[config.mk]
export PLATFORM = ihp-sg13g2
export DESIGN_NAME = serial_adder
export DESIGN_NICKNAME = d
export VERILOG_FILES = /design/src/rtl/serial_adder.sv
export SDC_FILE = /design/constraint.sdc
export NUM_CORES = 1
export LEC_CHECK = 0
export BUFFER_PORTS_ARGS = -buffer_cell sg13g2_buf_2
export CORE_ASPECT_RATIO = 0.75
export CORE_MARGIN = 22
export CORE_UTILIZATION = 50
export CTS_CLUSTER_SIZE = 6
export DETAILED_ROUTE_END_ITERATION = 10
export PLACE_DENSITY = 0.75
export SYNTH_ARGS = -nofsm -noshare
export SYNTH_HDL_FRONTEND = slang
export SYNTH_SLANG_ARGS = --single-unit
[constraint.sdc]
create_clock -name clk -period 0.82 [get_ports clk]
set_input_delay 0.041 -clock clk [delete_from_list [all_inputs] [get_ports clk]]
set_output_delay 0.041 -clock clk [all_outputs]
set_load 0.02 [all_outputs]
[src/rtl/serial_adder.sv]
// Bit-serial adder that processes one operand bit per clock, LSB first.
// It uses a single full-adder cell and a carry flip-flop, and presents a registered sum with a done pulse.
module serial_adder #(
   parameter int WIDTH = 8
) (
   input  logic             clk,
   input  logic             rst,
   input  logic             start,
   input  logic [WIDTH-1:0] a,
   input  logic [WIDTH-1:0] b,
   input  logic             cin,
   output logic             busy,
   output logic             done,
   output logic [WIDTH-1:0] sum,
   output logic             cout
);

   localparam int CW = (WIDTH > 1) ? $clog2(WIDTH) : 1;
   localparam logic [CW-1:0] LAST = CW'(WIDTH - 1);

   typedef enum logic [1:0] {IDLE, SHIFT, DONE} state_t;

   state_t           state_reg, state_next;
   logic [WIDTH-1:0] a_sh_reg, a_sh_next;
   logic [WIDTH-1:0] b_sh_reg, b_sh_next;
   logic [WIDTH-1:0] psum_reg, psum_next;
   logic [WIDTH-1:0] sum_reg, sum_next;
   logic             cout_reg, cout_next;
   logic             carry_reg, carry_next;
   logic [CW-1:0]    count_reg, count_next;

   logic             bit_sum, bit_cout;
   logic [WIDTH-1:0] psum_shift;
   logic             ready;

   assign bit_sum  = a_sh_reg[0] ^ b_sh_reg[0] ^ carry_reg;
   assign bit_cout = (a_sh_reg[0] & b_sh_reg[0]) | (carry_reg & (a_sh_reg[0] ^ b_sh_reg[0]));

   // The new sum bit enters at the MSB, so after WIDTH shifts bit 0 lands at position 0.
   genvar gi;
   generate
      for (gi = 0; gi < WIDTH - 1; gi++) begin : g_psum
         assign psum_shift[gi] = psum_reg[gi+1];
      end
   endgenerate
   assign psum_shift[WIDTH-1] = bit_sum;

   assign ready = (state_reg == IDLE) || (state_reg == DONE);

   always_comb begin
      state_next = state_reg;
      a_sh_next  = a_sh_reg;
      b_sh_next  = b_sh_reg;
      psum_next  = psum_reg;
      sum_next   = sum_reg;
      cout_next  = cout_reg;
      carry_next = carry_reg;
      count_next = count_reg;
      case (state_reg)
         IDLE, DONE: begin
            if (ready && start) begin
               a_sh_next  = a;
               b_sh_next  = b;
               carry_next = cin;
               psum_next  = '0;
               count_next = '0;
               state_next = SHIFT;
            end else begin
               state_next = IDLE;
            end
         end
         SHIFT: begin
            a_sh_next  = {1'b0, a_sh_reg[WIDTH-1:1]};
            b_sh_next  = {1'b0, b_sh_reg[WIDTH-1:1]};
            psum_next  = psum_shift;
            carry_next = bit_cout;
            if (count_reg == LAST) begin
               sum_next   = psum_shift;
               cout_next  = bit_cout;
               state_next = DONE;
            end else begin
               count_next = count_reg + CW'(1);
            end
         end
         default: state_next = IDLE;
      endcase
   end

   always_ff @(posedge clk) begin
      if (rst) begin
         state_reg <= IDLE;
         a_sh_reg  <= '0;
         b_sh_reg  <= '0;
         psum_reg  <= '0;
         sum_reg   <= '0;
         cout_reg  <= 1'b0;
         carry_reg <= 1'b0;
         count_reg <= '0;
      end else begin
         state_reg <= state_next;
         a_sh_reg  <= a_sh_next;
         b_sh_reg  <= b_sh_next;
         psum_reg  <= psum_next;
         sum_reg   <= sum_next;
         cout_reg  <= cout_next;
         carry_reg <= carry_next;
         count_reg <= count_next;
      end
   end

   assign busy = (state_reg == SHIFT);
   assign done = (state_reg == DONE);
   assign sum  = sum_reg;
   assign cout = cout_reg;

endmodule

==> results of run 1 <==
[critical path: stages (launching register included)]
cell and delay, ns:
dfrbpq_1 0.19, nand2b_2 0.14, buf_2 0.10, or2_1 0.13, buf_8 0.09, nand2_1 0.05
a21oi_2 0.06
[Yosys cell counts (2+ instances only)]
master    count
nand3b_1      2
buf_2         3
a21oi_1      22
a22oi_1      23
nand2_1      23
buf_1         3
xnor2_1       2
nor2_2        2
nand2_2      12
nor2_1       14
dfrbpq_1     38
a21oi_2      10
buf_8         5
[layout make-up]
cell class | count | area [um^2]
timing repair buffer | 62 | 668
sequential | 38 | 1870
inverter | 2 | 16.3
clock inverter | 2 | 10.9
fill | 303 | 2080
tie | 38 | 276
clock buffer | 9 | 131
multi-input combinational | 118 | 1220
[worst paths after layout]
kind              slack, ns                       from                  endpoint  cells after the start
setup / recovery      -0.07  state_reg[1]$_SDFFE_PP0P_       sum[4]$_SDFFE_PP0P_                      6
hold / removal         0.02                       a[7]  a_sh_reg[7]$_SDFFE_PP0P_                      3
setup reg to reg      -0.07  state_reg[1]$_SDFFE_PP0P_       sum[4]$_SDFFE_PP0P_                      6
hold reg to reg        0.30        sum[1]$_SDFFE_PP0P_       sum[1]$_SDFFE_PP0P_                      2
[metal layers]
metal   vias up  track usage
Metal5        -            0
Metal4        0            0
Metal3       17       0.0891
Metal2      622        0.143
Metal1      780            -
[through the flow]
step	setup slack (ns)	area [um^2]	power, mW
finish	-0.0671	4190	3.79
global route	-0.126	4190	3.93
CTS	-0.0548	4140	3.79
detailed placement	-0.0607	3890	2.95
global placement	-0.0344	3890	2.94
floorplan	0.0285	3490	2.85
[power by group through the flow]
stage,registers [mW],clock network [mW],logic [mW]
final,2.62,0.819,0.350
after detailed placement,2.64,0,0.303
after global placement,2.64,0,0.296
after CTS,2.62,0.834,0.337
after global routing,2.62,0.920,0.385
after floorplan,2.64,0,0.215
[what timing repair did]
| item | CTS | global route |
|---|---|---|
| resized for setup | 16 | 8 |
| pin swaps | 26 | 5 |
| setup buffers | 2 | 0 |
| hold buffers | 0 | 1 |
| gates cloned | 0 | 0 |
| hold endpoints to repair | 0 | 2 |
| endpoints found under the setup margin | 33 | 38 |
[cell families after synthesis]
group           synth area share
other cells              0.00226
flops                      0.579
xor+xnor                 0.00902
buf+inv                   0.0615
compound gates             0.187
simple gates               0.161
==> flow_summary.ini, run 1 <==
[layout]
drive_gt1_frac = 0.364
insertedDiodeCount = 0
fin_util = 0.668
areaGrowthSynthToFinish_pct = 30.2
layout_common_cells = tiehi, dfrbpq_1, buf_2
final_common_cell = tiehi
nets = 289
instances_no_fill = 269

[setup_path]
critical_path.max_fanout = 5
cp.required_ns = 0.92
critical_path_class = reg2reg
worstPathArrival_ns = 0.98
endpoint_kind = register
critPathLaunchType = register

[synthesis]
synth_area_um2 = 3220
synth_area_leaders = dfrbpq_1, a22oi_1, a21oi_1
yosys_register_bits = 38
synth_top_cell_by_area = dfrbpq_1
synth.avg_cell_area_um2 = 18.8
synthFlopType = dfrbpq_1
ys_types = 25
yosysTopAreaCellShare = 0.579
syn_inst = 171
yosys_warnings = 1
ys_seq_area_frac = 0.579

[routing]
drc = 0
drt-metal2-wl_um = 3270
drt_wl_total_um = 5870
initialDrtViolationCount = 48
top_layer = Metal4
ant_nets = 0
viasPerCell = 5.28
post_drt_wl_per_cell_um = 21.8
num_vias = 1419
dr_wl_metal4_um = 84
wl_metal3_um = 2520
drt-pass1-iter-count = 4

[sta]
fin_crit_sh = 1.08
worst_slew_pin_slew_ns = 0.234
hold_ws_ns = 0.0155
setup_tns_ns = -1.58
fin_skew_ns = 0.00464
grt_setup_unrepaired = true
hold_viol = 0
report.final.slew_viol_count = 0
fmax_ghz = 1.13
timing.final.ws_setup_ns = -0.0671
period_needed_ns = 0.887
fanout_violations = 0
relSlewSlack = 0.907
setup_violations = 34

[clock_tree]
cts_tree = built
cts.sinks = 38
clockBufferDepth = 2
cts_buffers = 9
clkLatencyLatePin_ns = 0.22
clkTransAtPathRegs_ns = 0.04
h-tree-depth = 3
cts-root-buf = buf_4

[floorplan]
core_area_um2 = 6270
die_y_um = 113
nWellTaps = 0
die_area_um2 = 15500
io_pins = 31
start_util = 0.513
die_w_um = 137
rows = 18

[status]
status = finished with violations
violations = setup timing

[power]
p_seq_frac = 0.691
switching_power_mw = 0.630
p_clk_frac = 0.216
switching_share = 0.166
power.internal_mw = 3.16
p_per_area_nw_per_um2 = 904
irDropWorstVdd_v = 0.0117
p_leak_nw = 156
power_frac_comb = 0.092

[placed_design]
portBuffers = 30
place_congestion = 0.494
dp_cells = 255
hpwlAfterDp_um = 4340

[global_route]
grt_pass1_wl_um = 9320
grt_max_degree = 9
grt_util_all_layers = 0.0563
antenna_found_initial = 0
grt_pass1_vias = 1544
grt_overflow = 0

[hold_path]
hold_path_class = in2reg

[job]
max_cap_viol_count = 0
Note: power is estimated with default switching activity, not from simulation.
==> inputs of run 2 (changes only) <==
- HOLD_SLACK_MARGIN: default -> 0.1
- MAX_ROUTING_LAYER: default -> Metal4
==> flow_summary.ini, run 2 (synthesis gave the netlist of run 1 again) <==
[setup_path]
ff2ff_path_depth = 6
critPathLaunchType = register
endpoint_kind = register
worstPathArrival_ns = 0.98
critical_path.max_fanout = 4
critical_path_class = reg2reg
cp.required_ns = 0.91

[sta]
grt_setup_unrepaired = true
relSlewSlack = 0.909
fin_crit_sh = 1.09
timing.final.ws_setup_ns = -0.0758
fmax_ghz = 1.12
worst_slew_pin_slew_ns = 0.229
hold_viol = 0
period_needed_ns = 0.896
fanout_violations = 0
fin_skew_ns = 0.00409
report.final.slew_viol_count = 0
setup_violations = 35
hold_ws_ns = 0.135

[routing]
initialDrtViolationCount = 38
viasPerCell = 5.21
ant_nets = 0
post_drt_wl_per_cell_um = 21.3
drt_wl_total_um = 6150
num_vias = 1505
drc = 0
drt-pass1-iter-count = 4

[floorplan]
die_w_um = 137
core_area_um2 = 6270
nWellTaps = 0
io_pins = 31
rows = 18
die_y_um = 113
start_util = 0.513
die_area_um2 = 15500

[placed_design]
place_congestion = 0.609
preCtsSetupSlack_ns = -0.0607
hpwlAfterDp_um = 4340
portBuffers = 30

[layout]
areaGrowthSynthToFinish_pct = 40.9
drive_gt1_frac = 0.356
final_common_cell = tiehi
nets = 309
register_area_um2 = 1870
insertedDiodeCount = 0
layout_common_cells = tiehi, dfrbpq_1, buf_2
fill_cells = 273
fin_util = 0.723
multi_input_area_um2 = 1240

[hold_path]
hold_path_class = in2reg
min_delay_path_depth = 3

[global_route]
antenna_found_initial = 0
grt_pass1_wl_um = 9920
grt_util_all_layers = 0.0827
grt_overflow = 0
grt_max_degree = 9
grt_pass1_vias = 1625

[status]
status = finished with violations
violations = setup timing

[clock_tree]
cts-root-buf = buf_4
clkLatencyLatePin_ns = 0.22
cts_tree = built
clockBufferDepth = 2
clkTransAtPathRegs_ns = 0.04
cts_buffers = 9
cts.sinks = 38
h-tree-depth = 3

[job]
max_cap_viol_count = 0

[power]
irDropWorstVdd_v = 0.00857
p_leak_nw = 143
p_per_area_nw_per_um2 = 849
==> run 2: path summary, 6_finish.rpt <==
path	startpoint	to	slack, ns
max	state_reg[1]$_SDFFE_PP0P_	sum[4]$_SDFFE_PP0P_	-0.08
min	rst	b_sh_reg[5]$_SDFFE_PP0P_	0.13
max reg2reg	state_reg[1]$_SDFFE_PP0P_	sum[4]$_SDFFE_PP0P_	-0.08
min reg2reg	sum[1]$_SDFFE_PP0P_	sum[1]$_SDFFE_PP0P_	0.30
==> run 2: timing repair <==
item                                   in CTS  in global routing
setup endpoints to repair                  33                 38
pin swaps                                  26                  5
endpoints found under the hold margin      19                  0
resized for setup                          16                 13
setup buffers                               2                  1
hold buffers                               20                  0
==> run 2: area by class of cell <==
type / instances / area share
repair buffers: 82 / 0.220
inverters: 2 / 0.00360
multi-input cells: 118 / 0.273
clock buffers: 9 / 0.0288
flip-flops and latches: 38 / 0.411
tie cells: 38 / 0.0608
clock inverters: 2 / 0.00240
==> run 2: report_power, final <==
group	internal, mW	switching [mW]	total, mW
Combinational	0.216	0.202	0.418
Sequential	2.59	0.0308	2.62
Clock	0.409	0.404	0.813
Total	3.21	0.637	3.85
==> run 2: critical path, stage by stage (launching register included) <==
cell      delay (ns)
dfrbpq_1        0.19
nand2b_2        0.14
buf_2           0.10
nor2_2          0.07
buf_2           0.12
nand2_2         0.06
a21oi_2         0.08
==> run 2: stage by stage <==
step	TNS, ns	std cells	instance area (um^2)	total power [mW]
2_1_floorplan	0	208	3490	2.85
3_3_place_gp	-0.264	255	3890	2.94
3_5_place_dp	-0.839	255	3890	2.95
4_1_cts	-1.21	288	4460	3.84
5_1_grt	-3.58	289	4530	4.00
6_report	-1.84	289	4530	3.85
==> run 2: per-layer routing <==
metal	wire, um	GRT usage	share of wire	vias up
Metal5	0	-	0	-
Metal4	161	0	0.026	0
Metal3	2540	0.0900	0.41	23
Metal2	3440	0.156	0.56	664
Metal1	-	-	-	818
==> inputs of run 3 (changes only) <==
- ABC_AREA: default -> 1
==> flow_summary.ini, run 3 <==
[power]
p_clk_frac = 0.209
switching_share = 0.168
power_frac_comb = 0.128
p_seq_frac = 0.664
power.internal_mw = 3.28
p_leak_nw = 110
p_per_area_nw_per_um2 = 841
switching_power_mw = 0.662
irDropWorstVdd_v = 0.00608

[synthesis]
syn_inst = 180
yosysTopAreaCellShare = 0.597
synth-simple-area-share = 0.134
ys_top_cells_by_count = dfrbpq_1, a21oi_1, nand2_1, a22oi_1
ys_seq_area_frac = 0.597
synth.avg_cell_area_um2 = 17.3
synth_area_um2 = 3120
yosys_warnings = 1
synth_area_leaders = dfrbpq_1, a22oi_1, a21oi_1
synth_top_cell_by_area = dfrbpq_1
yosys_register_bits = 38
synth_mux_area_frac = 0
synth_xor_xnor_area_share = 0
synthFlopType = dfrbpq_1
ys_types = 19
synth-compound-area-share = 0.187
yosysMostFrequentCell = dfrbpq_1
synth_comb_area_leader = compound AO/OA/AOI/OAI gates

[layout]
fill_cells = 240
final_area_um2 = 4690
nets = 325
layout_common_cells = tiehi, dfrbpq_1, buf_2
drive_gt1_frac = 0.295
fin_util = 0.805
insertedDiodeCount = 0
instances_no_fill = 305
final_common_cell = tiehi
areaGrowthSynthToFinish_pct = 50.4

[setup_path]
worstPathArrival_ns = 1.03
endpoint_kind = register
critical_path.max_fanout = 6
critPathLaunchType = register
crit_start = state_reg[0]$_SDFFE_PP0P_
critical_path_class = reg2reg
r2r-start = state_reg[0]$_SDFFE_PP0P_
cp.required_ns = 0.94

[sta]
hold_viol = 0
fmax_ghz = 1.09
worst_slew_pin_slew_ns = 0.148
fin_skew_ns = 0.00831
setup_violations = 37
fin_crit_sh = 1.12
period_needed_ns = 0.917
grt_setup_unrepaired = true
report.final.slew_viol_count = 0
hold_ws_ns = 0.129
relSlewSlack = 0.941
timing.final.ws_setup_ns = -0.0971
fanout_violations = 0

[floorplan]
nWellTaps = 0
rows = 17
die_w_um = 135
core_area_um2 = 5830
io_pins = 31
die_area_um2 = 15200
start_util = 0.535
die_y_um = 112

[routing]
initialDrtViolationCount = 174
num_vias = 1637
drc = 0
drt-pass1-iter-count = 4
ant_nets = 0
viasPerCell = 5.37
post_drt_wl_per_cell_um = 22.1
drt_wl_total_um = 6750

[clock_tree]
h-tree-depth = 3
clockBufferDepth = 2
cts_tree = built
cts_buffers = 9
cts.sinks = 38
cts-root-buf = buf_4
clkLatencyLatePin_ns = 0.23
clkTransAtPathRegs_ns = 0.05

[hold_path]
min_from = start
hold_path_class = in2reg

[placed_design]
preCtsSetupSlack_ns = -0.0898
hpwlAfterDp_um = 4170
place_congestion = 0.609
place_area_um2 = 3820
dp_cells = 263
portBuffers = 30

[job]
max_cap_viol_count = 0

[global_route]
grt_overflow = 0
grt_pass1_vias = 1560
grt_util_all_layers = 0.0798
grt_pass1_wl_um = 9350
antenna_found_initial = 0
grt_max_degree = 9

[status]
status = finished with violations
violations = setup timing
run 3: cells by family after synthesis:
kind of cell	after synthesis
and+or+nand+nor	52
other	1
DFF	38
AOI/OAI and AO/OA	60
buffers and inverters	29
run 3: power groups by stage:
| stage | logic [mW] | registers, mW | clock network (mW) |
|---|---|---|---|
| after CTS | 0.383 | 2.61 | 0.838 |
| final | 0.504 | 2.62 | 0.824 |
| after global placement | 0.281 | 2.64 | 0 |
| after detailed placement | 0.286 | 2.64 | 0 |
| after floorplan | 0.179 | 2.64 | 0 |
| after global routing | 0.539 | 2.62 | 0.914 |
run 3: path summary, 6_finish.rpt:
path | endpoint | depth (start not counted) | slack [ns]
worst min register to register | sum[1]$_SDFFE_PP0P_ | 2 | 0.29
worst min-delay path | count_reg[2]$_SDFFE_PP0P_ | 4 | 0.13
worst max register to register | carry_reg$_SDFFE_PP0P_ | 10 | -0.1
worst max-delay path | carry_reg$_SDFFE_PP0P_ | 10 | -0.1
run 3: area by class of cell:
class	instances	area, um^2	area share
clock buffer	9	131	0.0278
clock inverter	2	10.9	0.00232
inverter	18	111	0.0236
tie	38	276	0.0588
timing repair buffer	88	1220	0.261
sequential	38	1860	0.397
multi-input combinational	112	1080	0.229
run 3: metrics by stage:
step / total power [mW] / TNS, ns
floorplan: 2.82 / 0
global placement: 2.92 / -0.0827
detailed placement: 2.93 / -0.819
CTS: 3.83 / -1.73
global route: 4.07 / -3.85
finish: 3.95 / -1.70
run 3: timing repair:
action / CTS / global route
gates resized for setup: 15 / 26
pin swaps: 7 / 13
hold endpoints to repair: 18 / 8
hold buffers: 18 / 4
endpoints found under the setup margin: 34 / 39
setup buffers: 3 / 7
run 3: worst max-delay path: stages, from the launching register on:
cell	delay [ns]
dfrbpq_2	0.20
inv_4	0.03
nor2_2	0.09
buf_1	0.11
nor2_2	0.04
buf_8	0.09
buf_2	0.08
nand2_2	0.04
nand2_2	0.05
nor2_2	0.05
nor2_1	0.03
run 3: routing by layer:
metal	part of all wire	wire [um]	up-vias	track usage
Metal5	0	0	-	-
Metal4	0.048	325	0	0.000314
Metal3	0.38	2550	55	0.0819
Metal2	0.57	3880	730	0.157
Metal1	-	-	852	-
